<file path="config.mk">
export PLATFORM = asap7
export DESIGN_NAME = relu_stream_ctrl_flat
export DESIGN_NICKNAME = d
export VERILOG_FILES = /design/src/rtl/relu_stream_ctrl_pkg.sv /design/src/rtl/relu_stream_ctrl_if.sv /design/src/rtl/relu_out_reg.sv /design/src/rtl/relu_stream_ctrl.sv /design/src/flat_wrapper.sv
export SDC_FILE = /design/constraint.sdc
export NUM_CORES = 1
export LEC_CHECK = 0
export BUFFER_PORTS_ARGS = -buffer_cell BUFx2_ASAP7_75t_R
export CORE_MARGIN = 1
export CORE_UTILIZATION = 53
export CORNER = WC
export DETAILED_ROUTE_END_ITERATION = 8
export GPL_ROUTABILITY_DRIVEN = 0
export PLACE_DENSITY_LB_ADDON = 0.3
export SYNTH_ARGS = -nofsm -noshare
export SYNTH_HDL_FRONTEND = slang
export SYNTH_SLANG_ARGS = --single-unit
</file>
<file path="constraint.sdc">
# times in ps, capacitances in fF
create_clock -name clk -period 465 [get_ports clk]
set_input_delay 23.25 -clock clk [delete_from_list [all_inputs] [get_ports clk]]
set_output_delay 23.25 -clock clk [all_outputs]
set_load 10 [all_outputs]
</file>
<file path="src/rtl/relu_stream_ctrl_pkg.sv">
// rtl/relu_stream_ctrl_pkg.sv - shared types, widths and element function for the activation stage
package relu_stream_ctrl_pkg;

  localparam int FM_W       = 5;
  localparam int FM_H       = 5;
  localparam int DATA_W     = 16;
  localparam int ELEM_CNT_W = $clog2(FM_W * FM_H);
  localparam int NEG_CNT_W  = $clog2(FM_W * FM_H + 1);

  typedef enum logic [1:0] {
    IDLE  = 2'd0,
    RUN   = 2'd1,
    DRAIN = 2'd2
  } state_e;

  // Shared with the parallel ReLU unit: negative elements clip to zero unless bypassed.
  function automatic logic [DATA_W-1:0] relu_elem(input logic [DATA_W-1:0] elem,
                                                  input logic             bypass);
    return (!bypass && elem[DATA_W-1]) ? '0 : elem;
  endfunction

endpackage

</file>
<file path="src/rtl/relu_stream_ctrl_if.sv">
// rtl/relu_stream_ctrl_if.sv - input and output element handshakes of the activation stage
interface relu_stream_ctrl_if
  import relu_stream_ctrl_pkg::*;
#(
  parameter int DATA_WIDTH = DATA_W
);

  logic                  s_valid;
  logic                  s_ready;
  logic [DATA_WIDTH-1:0] s_data;
  logic                  m_valid;
  logic                  m_ready;
  logic [DATA_WIDTH-1:0] m_data;
  logic                  m_last;

  modport slave  (input  s_valid, s_data, m_ready,
                  output s_ready, m_valid, m_data, m_last);

  modport master (output s_valid, s_data, m_ready,
                  input  s_ready, m_valid, m_data, m_last);

endinterface

</file>
<file path="src/rtl/relu_out_reg.sv">
// rtl/relu_out_reg.sv - single valid/ready output register for the activation stream
module relu_out_reg #(
  parameter int DATA_WIDTH = 16
) (
  input  logic                  clk,
  input  logic                  rst,
  input  logic                  load,
  input  logic [DATA_WIDTH-1:0] load_data,
  input  logic                  load_last,
  input  logic                  m_ready,
  output logic                  m_valid,
  output logic [DATA_WIDTH-1:0] m_data,
  output logic                  m_last
);

  logic                  valid_q, valid_d;
  logic [DATA_WIDTH-1:0] data_q, data_d;
  logic                  last_q, last_d;

  // load is only raised when the register is empty or being drained, so a stalled word never changes
  always_comb begin
    valid_d = valid_q;
    data_d  = data_q;
    last_d  = last_q;
    if (load) begin
      valid_d = 1'b1;
      data_d  = load_data;
      last_d  = load_last;
    end else if (valid_q && m_ready) begin
      valid_d = 1'b0;
    end
  end

  always_ff @(posedge clk) begin
    if (rst) begin
      valid_q <= 1'b0;
      data_q  <= '0;
      last_q  <= 1'b0;
    end else begin
      valid_q <= valid_d;
      data_q  <= data_d;
      last_q  <= last_d;
    end
  end

  assign m_valid = valid_q;
  assign m_data  = data_q;
  assign m_last  = last_q;

endmodule

</file>
<file path="src/rtl/relu_stream_ctrl.sv">
// rtl/relu_stream_ctrl.sv - frame sequencer applying ReLU or bypass one element per cycle
module relu_stream_ctrl
  import relu_stream_ctrl_pkg::*;
#(
  parameter int W          = FM_W,
  parameter int H          = FM_H,
  parameter int DATA_WIDTH = DATA_W
) (
  input  logic                 clk,
  input  logic                 rst,
  input  logic                 start,
  input  logic                 bypass,
  relu_stream_ctrl_if.slave    io,
  output logic                 busy,
  output logic                 done,
  output logic [NEG_CNT_W-1:0] neg_count
);

  localparam logic [ELEM_CNT_W-1:0] LAST_IDX = ELEM_CNT_W'(W * H - 1);

  state_e                  state_q, state_d;
  logic                    mode_q, mode_d;
  logic [ELEM_CNT_W-1:0]   elem_cnt_q, elem_cnt_d;
  logic [NEG_CNT_W-1:0]    neg_cnt_q, neg_cnt_d;
  logic                    s_ready;
  logic                    accept;
  logic                    m_valid;
  logic                    m_last;
  logic [DATA_WIDTH-1:0]   m_data;
  logic [DATA_WIDTH-1:0]   elem_out;

  assign accept   = io.s_valid && s_ready;
  assign elem_out = relu_elem(io.s_data, mode_q);

  always_comb begin
    state_d    = state_q;
    mode_d     = mode_q;
    elem_cnt_d = elem_cnt_q;
    neg_cnt_d  = neg_cnt_q;
    s_ready    = 1'b0;
    done       = 1'b0;
    case (state_q)
      IDLE: begin
        if (start) begin
          mode_d     = bypass;
          elem_cnt_d = '0;
          neg_cnt_d  = '0;
          state_d    = RUN;
        end
      end
      RUN: begin
        s_ready = !m_valid || io.m_ready;
        if (s_ready && io.s_valid) begin
          elem_cnt_d = elem_cnt_q + 1'b1;
          if (io.s_data[DATA_WIDTH-1]) neg_cnt_d = neg_cnt_q + 1'b1;
          if (elem_cnt_q == LAST_IDX) state_d = DRAIN;
        end
      end
      DRAIN: begin
        if (m_valid && io.m_ready && m_last) begin
          done    = 1'b1;
          state_d = IDLE;
        end
      end
      default: state_d = IDLE;
    endcase
  end

  always_ff @(posedge clk) begin
    if (rst) begin
      state_q    <= IDLE;
      mode_q     <= 1'b0;
      elem_cnt_q <= '0;
      neg_cnt_q  <= '0;
    end else begin
      state_q    <= state_d;
      mode_q     <= mode_d;
      elem_cnt_q <= elem_cnt_d;
      neg_cnt_q  <= neg_cnt_d;
    end
  end

  relu_out_reg #(
    .DATA_WIDTH(DATA_WIDTH)
  ) u_out_reg (
    .clk      (clk),
    .rst      (rst),
    .load     (accept),
    .load_data(elem_out),
    .load_last(elem_cnt_q == LAST_IDX),
    .m_ready  (io.m_ready),
    .m_valid  (m_valid),
    .m_data   (m_data),
    .m_last   (m_last)
  );

  assign io.s_ready = s_ready;
  assign io.m_valid = m_valid;
  assign io.m_data  = m_data;
  assign io.m_last  = m_last;
  assign busy       = (state_q != IDLE);
  assign neg_count  = neg_cnt_q;

endmodule

</file>
<file path="src/flat_wrapper.sv">
// flat-port wrapper written by rule: the top's interface ports become plain ports
module relu_stream_ctrl_flat import relu_stream_ctrl_pkg::*;
#(
  parameter int W          = FM_W,
  parameter int H          = FM_H,
  parameter int DATA_WIDTH = DATA_W
)
  (clk, rst, start, bypass, busy, done, neg_count, io_s_valid, io_s_data, io_m_ready, io_s_ready, io_m_valid, io_m_data, io_m_last);
  relu_stream_ctrl_if #(.DATA_WIDTH(DATA_WIDTH)) io_i ();
  input  logic clk;
  input  logic rst;
  input  logic start;
  input  logic bypass;
  output logic busy;
  output logic done;
  output logic [NEG_CNT_W-1:0] neg_count;
  input wire logic [$bits(io_i.s_valid)-1:0] io_s_valid;
  input wire logic [$bits(io_i.s_data)-1:0] io_s_data;
  input wire logic [$bits(io_i.m_ready)-1:0] io_m_ready;
  output wire logic [$bits(io_i.s_ready)-1:0] io_s_ready;
  output wire logic [$bits(io_i.m_valid)-1:0] io_m_valid;
  output wire logic [$bits(io_i.m_data)-1:0] io_m_data;
  output wire logic [$bits(io_i.m_last)-1:0] io_m_last;
  assign io_i.s_valid = io_s_valid;
  assign io_i.s_data = io_s_data;
  assign io_i.m_ready = io_m_ready;
  assign io_s_ready = io_i.s_ready;
  assign io_m_valid = io_i.m_valid;
  assign io_m_data = io_i.m_data;
  assign io_m_last = io_i.m_last;
  relu_stream_ctrl #(.W(W), .H(H), .DATA_WIDTH(DATA_WIDTH)) u_core (.clk(clk), .rst(rst), .start(start), .bypass(bypass), .io(io_i), .busy(busy), .done(done), .neg_count(neg_count));
endmodule
</file>
### Yosys cells after proc, flatten, opt, wreduce, memory -nomap -nowiden

Index checks and enable logic that the tools add are counted.

| word-level totals | value |
|---|---|
| input port bits | 22 |
| output and inout port bits | 26 |
| logic and storage cells | 50 |
| bits in registers | 31 |

| cells by class | value |
|---|---|
| muxes and demuxes | 17 |
| eq/ne operators | 8 |
| $add $sub $neg | 2 |
| reduce and logical (&&, ||, !) cells | 16 |

Operators with widths:

| kind | number |
|---|---|
| 5-bit two-way mux | 4 |
| 5-bit case mux with 2 select lines | 2 |
| 16-bit two-way mux | 1 |
| 5-bit by 1-bit adder with 5-bit output (second input constant) | 2 |
| 2-bit two-way mux | 4 |
| 4-bit AND reduction | 2 |
| 2-bit != test (second input constant) | 3 |
| 2-bit case mux with 3 select lines | 1 |
| 2-bit nonzero test | 3 |
| 5-bit equality test (second input constant) | 1 |
| 1-bit logical AND | 5 |
| 1-bit two-way mux | 5 |
| 2-bit by 1-bit != test with 1-bit output (second input constant) | 2 |
| 3-bit AND reduction | 1 |
| 2-bit by 1-bit equality test with 1-bit output (second input constant) | 1 |
| 2-bit equality test (second input constant) | 1 |
| 1-bit logical NOT | 2 |
| 2-bit logical NOT | 1 |
| 2-bit AND reduction | 1 |
| 1-bit logical OR | 1 |

### Longest topological paths before layout

Gate-level depths: netlist of run 1.

| logic depth | value |
|---|---|
| depth in word-level cells | 5 |
| gate-level depth with buffers | 7 |
| gate-level depth less buffers | 4 |

### Hierarchy

Synthesis of run 1 repeated with hierarchy kept, for this count alone.

| second synthesis, totals | value |
|---|---|
| cell total of the unflattened synthesis | 207 |
| area, all modules | 25.078 sq um |

Modules (own cells, without submodules):

| module | area each (sq um) | times used | seq. area each (sq um) | cells an instance |
|---|---|---|---|---|
| relu_stream_ctrl | 12.962 | 1 | 3.791 | 112 |
| relu_out_reg | 12.116 | 1 | 5.249 | 95 |

### Worst setup path after synthesis of run 1

Ideal clock, no wire load.

| path | value |
|---|---|
| path kind | reg-to-reg |
| from | register u_core.state_q[1] |
| to | register u_core.neg_cnt_q[2] (netlist: u_core.neg_count[2]) |
| stages on the path, launching flop included | 7 |
| slack | 66.4 ps |
| data required time | 438.1 ps |
| setup time | 26.9 ps |
| path buffers | 2 |
| data arrival time | 371.6 ps |
| period minus slack after synthesis | 398.6 ps |
| path through | DFFHQNx1 -> NAND2x2 -> OR2x2 -> BUFx4f -> AO32x1 -> OA211x2 -> BUFx6f |

| between the ends | value |
|---|---|
| word-level cells in the longest chain between the ends | 3 |
| elaborated cells between the ends (all ways) | 8 |
| those cells by class | eq/ne: 4; mux: 1; reduce/logical: 3 |

RTL lines:

| element | line | text |
|---|---|---|
| start, declared | relu_stream_ctrl.sv:21 | `state_e state_q, state_d;` |
| start signal, assigned | relu_stream_ctrl.sv:76 | `state_q <= state_d;` |
| 2-bit by 1-bit equality test with 1-bit output / 2-bit logical NOT (equally long branches) | relu_stream_ctrl.sv:42 | `case (state_q)` |
| 2-bit by 1-bit != test with 1-bit output (no source line), or another cell as far along | n/a |  |
| 4-bit AND reduction (no source line) | n/a |  |
| end signal, assigned | relu_stream_ctrl.sv:79 | `neg_cnt_q <= neg_cnt_d;` |
| end, declared | relu_stream_ctrl.sv:24 | `logic [NEG_CNT_W-1:0] neg_cnt_q, neg_cnt_d;` |

Parallel ways exist; a longest one is shown, timed or not.
A chain may end at the register's enable or synchronous reset.

### Final worst setup path of run 1

| path | value |
|---|---|
| from | register u_core.state_q[0] |
| to | output io_s_ready |

| between the ends | value |
|---|---|
| word-level cells in the longest chain between the ends | 2 |

RTL lines:

| element | line | text |
|---|---|---|
| 2-bit by 1-bit equality test with 1-bit output | relu_stream_ctrl.sv:42 |  |
| 1-bit two-way mux | relu_stream_ctrl.sv:42 |  |
| end, declared | flat_wrapper.sv:20 | `output wire logic [$bits(io_i.s_ready)-1:0] io_s_ready;` |

No other way between the ends.

==> results of run 1 <==
-- cell families after synthesis --
group / synth area share [%]
buffers and inverters: 14.3
DFF: 38.9
AOI/OAI and AO/OA: 21.4
and+or+nand+nor: 25.4
-- path summary, 6_finish.rpt --
check,cells after the start,start,end
setup / recovery,4,u_core.state_q[0]$_SDFFE_PP0P_,io_s_ready
hold / removal,5,io_s_data[13],u_core.u_out_reg.m_data[13]$_SDFFE_PP0P_
setup reg to reg,5,u_core.u_out_reg.m_valid$_SDFFE_PP0P_,u_core.u_out_reg.m_data[0]$_SDFFE_PP0P_
hold reg to reg,2,u_core.neg_count[4]$_SDFFE_PP0P_,u_core.neg_count[4]$_SDFFE_PP0P_
-- final cells by class --
| class | count | area [um^2] | share of cell area, % |
|---|---|---|---|
| Clock buffer | 6 | 0.437 | 1.52 |
| Tap cell | 48 | 1.40 | 4.87 |
| Multi-Input combinational cell | 107 | 10.8 | 37.7 |
| Timing Repair Buffer | 67 | 4.96 | 17.3 |
| Inverter | 46 | 2.06 | 7.15 |
| Sequential cell | 31 | 9.04 | 31.5 |
-- state kept, by name, summed over array words and instances (netlist names) --
name / count
u_core.u_out_reg.m_valid: 1
u_core.u_out_reg.m_last: 1
u_core.neg_count: 5
u_core.state_q: 2
u_core.u_out_reg.m_data: 16
u_core.mode_q: 1
u_core.elem_cnt_q: 5
-- power by group --
part	switching (mW)	total, mW	internal (mW)
Clock	0.0188	0.0291	0.0102
Combinational	0.0158	0.0256	0.00952
Sequential	0.00147	0.0658	0.0642
Total	0.0361	0.120	0.0839
-- worst max-delay path, cell delays in order (launching register included) --
cell	delay, ps
DFFHQNx1	126
INVx1	53
AND2x2	45
OA21x2	34
BUFx2	57
-- through the flow --
step | hold WS, ps | setup WS (ps) | utilization, % | cells
CTS | 1.25 | 53.2 | 67.1 | 304
floorplan | 45.2 | 66.4 | - | 199
detailed placement | 76.3 | 99.8 | 63.2 | 281
global placement | 76.2 | 105 | 63.2 | 281
finish | 18.8 | 52.3 | 67.3 | 305
global route | 14.7 | 35.7 | 67.3 | 305
-- routing by layer --
metal / global-route usage [%] / up-vias
M5: 2.74 / 0
M2: 15.5 / 878
M4: 3.81 / 26
M3: 13.8 / 101
M6: 0 / 0
M1: - / 754
M7: 0 / -
-- what timing repair did --
action / 4_1_cts / 5_1_grt
setup buffers: 0 / 0
hold endpoints to repair: 18 / 1
setup endpoints to repair: 0 / 0
hold buffers: 17 / 1
-- placed cells by master (no fill, tap or decap), drive strengths merged, types with 3 or more instances in the layout --
cell type | Yosys | final
DFFHQN | 31 | 31
INV | 46 | 46
NAND2 | 22 | 22
OA211 | 6 | 6
BUF | 15 | 73
AND3 | 8 | 8
AND2 | 3 | 3
OR3 | 24 | 24
AOI21 | 19 | 19
OAI21 | 5 | 5
OA21 | 5 | 5
==> qor.yml, run 1 <==
power_density_nw_per_um2: 4190
grt.total_usage_pct: 7.29
numCtsBuffers: 5
finalClockSkew_ps: 5.98
power_mw: 0.120
die_y_um: 8.62
synth_top_area_share_pct: 38.9
wl_um: 416
run_status: "finished clean"
drt_iter0_markers: 35
synth.area.top_cells: "DFFHQNx1, AOI21x1, OR3x1"
cp_data_required_time_ps: 442
startpoint_type: "flip-flop"
vias: 1759
maxCapViolations: 0
wire_per_inst_um: 1.36
wl_m2_um: 165
grt_overflow: 0
drc: 0
first_global_vias: 1740
ir_worst_vdd_mv: 1.05
layout.nets: 280
slew_headroom_pct: 41.1
area_delta_synth_final_pct: 23.8
n_fill_cell: 256
end_kind: "output port"
routed_via_density: 5.77
antenna-diode-count: 0
synthTopCellsByCount: "INVx1, DFFHQNx1, OR3x1"
setup_viol: 0
tns_ps: 0
die_area_um2: 74.3
cts.clk_slew.worst_paths_ps: 42
rrSetupSlack_ps: 89
cts.sinks: 31
top_layer: "M5"
postSynthNetCount: 221
drv_slew: 0
portBuffers: 47
synth_most_common_cell: "INVx1"
num_rows: 24
core_um2: 42.7
hpwl_um: 303
synth_seq_area_share_pct: 38.9
start_util_pct: 54.4
crit_fanout: 8
place_area_um2: 27.0
die_w_um: 8.62
grt_max_degree: 29
max_freq_ghz: 2.42
syn-cell-area_um2: 23.2
yosysWarnings: 1
ys_types: 27
clockRootBuffer: "BUFx2"
worst_pin_slew_ps: 189
m4WireLength_um: 44
criticalPathCategory: "flip-flop to output port"
hold_viol: 0
h-tree-depth: 2
ctsResizeCount: 0
drive_gt1_share_pct: 38.1
ys_seq_elements: 31
rsz0062_at_grt: "no"
p_leak_nw: 364
stdcell_area_um2: 28.7
m3_length_um: 188
cts_tree: "built"
cts_buffer_depth: 2
firstDrtPassIters: 4
avgSynthCellArea_um2: 0.117
ys.flop_type: "DFFHQNx1"
worstPathArrival_ps: 389
synth_largest_area_cell: "DFFHQNx1"
hold_class: "input port to flip-flop"
ios: 48
clock_latency_ps: 72
synthCells: 199
period_minus_slack_ps: 413
grt_pass1_wl_um: 712
post-route-period-util_pct: 88.8
async_flop_share_pct: 0
ant_nets: 0
Power figures use the tool's default switching activity.
==> run 2: changes to the inputs <==
--- a/config.mk
+++ b/config.mk
@@ -11,6 +11,7 @@
 export CORNER = WC
 export DETAILED_ROUTE_END_ITERATION = 8
 export GPL_ROUTABILITY_DRIVEN = 0
+export MAX_ROUTING_LAYER = M5
 export PLACE_DENSITY_LB_ADDON = 0.3
 export SYNTH_ARGS = -nofsm -noshare
 export SYNTH_HDL_FRONTEND = slang
==> run 2 against run 1 <==
  * Combinational power up 3%
  * Sequential power is essentially flat
  * Setup slack got worse by 13 ps
  * Fmax decreased by 3.0%
  * Cell area up 1.4%
  * Clock power up 34%
  * First-iteration DRC count fell by 57%
  * Sequential share of layout area down 0.43 points
  * Count of clock-buffer cells in the layout rose by 1
  * Total power grew 8.5%
  * Die area stayed put
  * Flip-flop and latch count unchanged
  * Critical endpoint unchanged
  * Largest cell class unchanged
==> qor.yml, run 2 (synthesis gave the netlist of run 1 again) <==
run_status: "finished clean"  # unchanged
cts.clk_slew.worst_paths_ps: 44  # was 42 ps
start_util_pct: 54.4  # unchanged
p_int_mw: 0.0926  # was 0.0839 mW
slew_headroom_pct: 39.8  # was 41.1%
h-tree-depth: 2  # unchanged
layout.cells.non_filler: 308  # was 305
ctsResizeCount: 0  # unchanged
tns_ps: 0  # unchanged
ios: 48  # unchanged
clkPwrFrac_pct: 29.7  # was 24.1%
hold_class: "input port to flip-flop"  # unchanged
die_area_um2: 74.3  # unchanged
num_rows: 24  # unchanged
min_path_cells: 5  # unchanged
antenna-diode-count: 0  # unchanged
final_common_cell: "BUFx2"  # unchanged
critPathBufInv: 3  # was 2
swShare_pct: 28.9  # was 30.0%
reg2reg_depth: 5  # unchanged
comb_power_share_pct: 20.1  # was 21.3%
first_global_vias: 1756  # was 1740
n_fill_cell: 242  # was 256
post-route-period-util_pct: 91.5  # was 88.8%
cp_data_required_time_ps: 442  # about the same
drive_gt1_share_pct: 38.8  # was 38.1%
rsz0062_at_grt: "no"  # unchanged
path_common_cell: "BUFx2"
grt_max_degree: 22  # was 29
clockRootBuffer: "BUFx2"  # unchanged
m3_length_um: 210  # was 188 um
hpwl_um: 310  # was 303 um
grt_pass1_wl_um: 733  # was 712 um
cts.sinks: 31  # unchanged
layout.nets: 282  # was 280
grt.total_usage_pct: 9.86  # was 7.29%
end_kind: "output port"  # unchanged
worst_pin_slew_ps: 193  # was 189 ps
period_minus_slack_ps: 426  # was 413 ps
drt_iter0_markers: 15  # was 35
criticalPathCategory: "flip-flop to output port"  # unchanged
postCtsSetupRepairBufs: 0  # unchanged
vias: 1803  # was 1759
wire_per_inst_um: 1.42  # was 1.36 um
hp-start: "io_s_data[9]"  # was io_s_data[13]
portBuffers: 47  # unchanged
timing.rr.start: "u_core.u_out_reg.m_valid$_SDFFE_PP0P_"  # unchanged
hold_viol: 0  # unchanged
cpLargestDelayFamily: "buffers and inverters"  # was flip-flops
core_um2: 42.7  # unchanged
area_delta_synth_final_pct: 25.5  # was 23.8%
firstDrtPassIters: 2  # was 4
worstPathArrival_ps: 402  # was 389 ps
p_leak_nw: 371  # was 364 nW
final_cell_mix: "BUFx2, INVx1, DFFHQNx1, OR3x1, NAND2x1"  # unchanged
slowest_stage: "DFFHQNx1"  # unchanged
power_density_nw_per_um2: 4490  # was 4190 nW/um^2
max_stage_delay_ps: 108  # was 126 ps
wl_m2_um: 169  # was 165 um
r2r_end: "u_core.u_out_reg.m_data[1]$_SDFFE_PP0P_"  # was u_core.u_out_reg.m_data[0]$_SDFFE_PP0P_
rrSetupSlack_ps: 86  # was 89 ps
placedCellCount: 283  # was 281
drv_slew: 0  # unchanged
routed_via_density: 5.85  # was 5.77
crit_fanout: 5  # was 8
largest_reg_flops: 16  # unchanged
m4WireLength_um: 38  # was 44 um
die_w_um: 8.62  # unchanged
startpoint_type: "flip-flop"  # unchanged
drc: 0  # unchanged
ir_worst_vdd_mv: 1.12  # was 1.05 mV
numCtsBuffers: 5  # unchanged
seqPwrFrac_pct: 50.1  # was 54.6%
finalClockSkew_ps: 6.86  # was 5.98 ps
clock_latency_ps: 75  # was 72 ps
cts_buffer_depth: 2  # unchanged
wl_um: 436  # was 416 um
maxCapViolations: 0  # unchanged
worstPathCellList: "BUFx2 -> INVx1 -> AND2x2 -> OA21x2 -> BUFx2"  # was INVx1 -> AND2x2 -> OA21x2 -> BUFx2
ant_nets: 0  # unchanged
grt_overflow: 0  # unchanged
die_y_um: 8.62  # unchanged
max_freq_ghz: 2.35  # was 2.42 GHz
setup_viol: 0  # unchanged
min_delay_worst_endpoint: "u_core.u_out_reg.m_data[9]$_SDFFE_PP0P_"  # was u_core.u_out_reg.m_data[13]$_SDFFE_PP0P_
switching_power_mw: 0.0377  # was 0.0361 mW
cts_tree: "built"  # unchanged
-- run 2: final cells by class --
cell class / instances / area, um^2 / share of cell area (%)
multi-input combinational: 107 / 10.8 / 37.2
sequential: 31 / 9.04 / 31.0
timing repair buffer: 69 / 5.10 / 17.5
inverter: 46 / 2.06 / 7.06
tap: 48 / 1.40 / 4.80
clock buffer: 7 / 0.685 / 2.35
-- run 2: routing by layer --
layer / global-route usage (%) / part of all wire, % / vias up
M7: - / 0 / -
M3: 15.2 / 48 / 105
M4: 3.32 / 8.7 / 29
M1: - / - / 759
M5: 2.68 / 4.1 / 0
M6: - / 0 / 0
M2: 15.7 / 39 / 910
-- run 2: power groups by stage --
stage / combinational [mW] / clock [mW] / sequential [mW]
4_1_cts: 0.0263 / 0.0393 / 0.0655
3_3_place_gp: 0.0242 / 0 / 0.0682
6_report: 0.0263 / 0.0389 / 0.0655
5_1_grt: 0.0274 / 0.0416 / 0.0656
3_5_place_dp: 0.0242 / 0 / 0.0682
2_1_floorplan: 0.0199 / 0 / 0.0679
-- run 2: per-stage QoR --
stage                     area (um^2)  power, mW  hold slack, ps  util, %  worst slack [ps]
final                            29.1      0.131            17.1     68.2              39.3
after CTS                        29.1      0.131            14.5     68.2              37.4
after detailed placement         27.1     0.0924            77.1     63.6              96.0
after floorplan                  23.2     0.0878            45.2        -              66.4
after global placement           27.1     0.0923            77.0     63.6               103
after global routing             29.1      0.135            9.32     68.2              20.3
-- run 2: worst register-to-register path, stage by stage (launching register included) --
cell and delay (ps):
DFFHQNx1 110, OAI21x1 30, OR3x2 85, BUFx6f 56, OR3x1 52, AOI21x1 19
-- run 2: worst max path at each step --
stage / slack [ps] / endpoint / cells after the start / start
after CTS: 37 / io_s_ready / 5 / u_core.state_q[0]$_SDFFE_PP0P_
after detailed placement: 96 / u_core.u_out_reg.m_data[7]$_SDFFE_PP0P_ / 5 / u_core.u_out_reg.m_valid$_SDFFE_PP0P_
after floorplan: 66 / u_core.neg_count[2]$_SDFFE_PP0P_ / 6 / u_core.state_q[1]$_SDFFE_PP0P_
after global routing: 20 / io_s_ready / 5 / u_core.state_q[0]$_SDFFE_PP0P_
after global placement: 103 / u_core.u_out_reg.m_data[7]$_SDFFE_PP0P_ / 5 / u_core.u_out_reg.m_valid$_SDFFE_PP0P_
final: 39 / io_s_ready / 5 / u_core.state_q[0]$_SDFFE_PP0P_
-- run 2: repair_timing --
item,in CTS,in global routing
hold buffers,18,0
setup endpoints to repair,0,0
endpoints found under the hold margin,19,0
==> run 3: changes to the inputs <==
--- a/config.mk
+++ b/config.mk
@@ -5,6 +5,7 @@
 export SDC_FILE = /design/constraint.sdc
 export NUM_CORES = 1
 export LEC_CHECK = 0
+export ABC_AREA = 1
 export BUFFER_PORTS_ARGS = -buffer_cell BUFx2_ASAP7_75t_R
 export CORE_MARGIN = 1
 export CORE_UTILIZATION = 53
==> run 3 against run 2 <==
  * Register-to-register slack lost 27 ps
  * Flip-flop and latch count is the same
  * Critical endpoint is now u_core.elem_cnt_q[1]$_SDFFE_PP0P_
  * Count of clock-buffer cells in the layout increased by 1
  * Clock power about the same
  * Synthesized cell count is 2.5% lower
  * Clock skew fell by 1.2 ps
  * Utilization up 3.3 points
  * Setup slack improved by 20 ps
  * Total power is 10% higher
==> qor.yml, run 3 <==
end_kind: "flip-flop"  # was output port
finalClockSkew_ps: 5.71  # was 6.86 ps
rrSetupSlack_ps: 59  # was 86 ps
drv_slew: 0  # unchanged
postSynthNetCount: 216  # was 221
rsz0062_at_grt: "no"  # unchanged
cts_tree: "built"  # unchanged
area_delta_synth_final_pct: 27.8  # was 25.5%
criticalPathCategory: "flip-flop to flip-flop"  # was flip-flop to output port
vias: 1717  # was 1803
reg2reg_depth: 7  # was 5
clockRootBuffer: "BUFx2"  # unchanged
avgSynthCellArea_um2: 0.116  # was 0.117 um^2
die_area_um2: 72.6  # was 74.3 um^2
firstDrtPassIters: 3  # was 2
n_fill_cell: 232  # was 242
synthTopCellsByCount: "INVx1, DFFHQNx1, NAND2x1"  # was INVx1, DFFHQNx1, OR3x1
die_y_um: 8.52  # was 8.62 um
hpwl_um: 302  # was 310 um
timing.rr.start: "u_core.state_q[0]$_SDFFE_PP0P_"  # was u_core.u_out_reg.m_valid$_SDFFE_PP0P_
post-route-period-util_pct: 87.3  # was 91.5%
period_minus_slack_ps: 406  # was 426 ps
power_density_nw_per_um2: 5010  # was 4490 nW/um^2
synth_seq_area_share_pct: 40.1  # was 38.9%
cp-endpoint: "u_core.elem_cnt_q[1]$_SDFFE_PP0P_"  # was io_s_ready
async_flop_share_pct: 0  # unchanged
hold_class: "input port to flip-flop"  # unchanged
h-tree-depth: 2  # unchanged
grt_pass1_wl_um: 656  # was 733 um
run_status: "finished clean"  # unchanged
ys_types: 20  # was 27
clkPwrFrac_pct: 27.1  # was 29.7%
ir_worst_vdd_mv: 2.00  # was 1.12 mV
num_rows: 23  # was 24
synth_most_common_cell: "INVx1"  # unchanged
die_w_um: 8.52  # was 8.62 um
slew_headroom_pct: 38.9  # was 39.8%
comb_power_share_pct: 25.4  # was 20.1%
p_leak_nw: 356  # was 371 nW
synth.area.top_cells: "DFFHQNx1, NAND2x1, AND3x1"  # was DFFHQNx1, AOI21x1, OR3x1
yosysWarnings: 1  # unchanged
cp_data_required_time_ps: 518  # was 442 ps
worst_slack_ps: 59.0  # was 39.3 ps
layout.nets: 283  # was 282
cts_buffer_depth: 2  # unchanged
numCtsBuffers: 5  # unchanged
synth_largest_area_cell: "DFFHQNx1"  # unchanged
drive_gt1_share_pct: 35.1  # was 38.8%
max_freq_ghz: 2.46  # was 2.35 GHz
syn-cell-area_um2: 22.5  # was 23.2 um^2
drt_iter0_markers: 12  # was 15
start_util_pct: 56.0  # was 54.4%
tns_ps: 0  # unchanged
synth_top_area_share_pct: 40.1  # was 38.9%
largest_reg_flops: 16  # unchanged
switching_power_mw: 0.0457  # was 0.0377 mW
synthCells: 194  # was 199
crit_fanout: 35  # was 5
drc: 0  # unchanged
worst_pin_slew_ps: 196  # was 193 ps
crit_path_start: "u_core.state_q[0]$_SDFFE_PP0P_"  # unchanged
ctsResizeCount: 0  # unchanged
maxCapViolations: 0  # unchanged
final_common_cell: "BUFx2"  # unchanged
first_global_vias: 1599  # was 1756
ys.flop_type: "DFFHQNx1"  # unchanged
core_um2: 40.2  # was 42.7 um^2
seqPwrFrac_pct: 47.5  # was 50.1%
post-place-ws_ps: 58.1  # was 96.0 ps
ant_nets: 0  # unchanged
hold_viol: 0  # unchanged
cts.clk_slew.worst_paths_ps: 43  # was 44 ps
routed_via_density: 5.57  # was 5.85
grt.total_usage_pct: 9.51  # was 9.86%
ys_seq_elements: 31  # unchanged
swShare_pct: 31.7  # was 28.9%
final_cell_mix: "BUFx2, INVx1, DFFHQNx1, NAND2x1, AND3x1"  # was BUFx2, INVx1, DFFHQNx1, OR3x1, NAND2x1
worstPathArrival_ps: 459  # was 402 ps
grt_overflow: 0  # unchanged
startpoint_type: "flip-flop"  # unchanged
wire_per_inst_um: 1.32  # was 1.42 um
antenna-diode-count: 0  # unchanged
wl_um: 407  # was 436 um
ios: 48  # unchanged
portBuffers: 47  # unchanged
cts.sinks: 31  # unchanged
r2r_end: "u_core.elem_cnt_q[1]$_SDFFE_PP0P_"  # was u_core.u_out_reg.m_data[1]$_SDFFE_PP0P_
setup_viol: 0  # unchanged
postCtsSetupRepairBufs: 0  # unchanged
clock_latency_ps: 74  # was 75 ps
grt_max_degree: 36  # was 22
p_int_mw: 0.0983  # was 0.0926 mW
-- run 3: layout make-up --
type / count / area (um^2) / share of cell area [%]
well taps: 46 / 1.34 / 4.66
repair buffers: 67 / 4.88 / 17.0
flip-flops and latches: 31 / 9.04 / 31.4
clock buffers: 8 / 0.714 / 2.48
inverters: 39 / 1.78 / 6.18
multi-input cells: 117 / 11.0 / 38.3
-- run 3: logic make-up after synthesis --
kind of cell	count (synthesis)	synth area share (%)
AND/OR/NAND/NOR	72	28.8
flip-flops	31	40.1
AO/OA/AOI/OAI	45	20.2
buffers and inverters	46	10.9
-- run 3: worst max-delay path, cell delays in order (launching register included) --
cell and delay [ps]:
DFFHQNx1 106, INVx2 27, NAND2x2 37, NOR2x2 45
INVx4 61, NAND2x1 49, OAI21x1 19, AND3x1 38
-- run 3: through the flow --
step	area, um^2	total power [mW]	hold WS (ps)	utilization (%)	std cells
floorplan	22.5	0.0994	40.4	-	194
global placement	26.7	0.106	67.6	66.3	281
detailed placement	26.7	0.106	67.0	66.3	281
CTS	28.7	0.145	1.22	71.4	307
global route	28.8	0.148	1.34	71.6	308
finish	28.8	0.144	4.59	71.6	308
-- run 3: power groups by stage --
stage	Sequential [mW]	Combinational, mW	Clock [mW]
3_5_place_dp	0.0712	0.0346	0
3_3_place_gp	0.0712	0.0344	0
5_1_grt	0.0687	0.0381	0.0412
2_1_floorplan	0.0709	0.0284	0
6_report	0.0686	0.0367	0.0391
4_1_cts	0.0686	0.0367	0.0394
-- run 3: worst min-delay path by stage --
stage / cells past startpoint / start / slack (ps) / to
CTS: 3 / io_s_data[15] / 1 / u_core.u_out_reg.m_data[15]$_SDFFE_PP0P_
floorplan: 1 / bypass / 40 / u_core.mode_q$_SDFFE_PP0P_
detailed placement: 2 / bypass / 67 / u_core.mode_q$_SDFFE_PP0P_
global placement: 2 / bypass / 68 / u_core.mode_q$_SDFFE_PP0P_
finish: 3 / rst / 5 / u_core.state_q[1]$_SDFFE_PP0P_
global route: 3 / rst / 1 / u_core.neg_count[4]$_SDFFE_PP0P_
-- run 3: metal layers --
metal	wire length, um	GRT usage (%)	up-vias
M1	-	-	742
M3	186	14.4	87
M5	22	3.56	0
M6	0	-	0
M2	156	15.0	861
M4	42	2.80	27
M7	0	-	-
-- run 3: timing repair --
action | in CTS | in global routing
hold buffers | 18 | 1
endpoints found under the hold margin | 22 | 1
endpoints found under the setup margin | 0 | 0
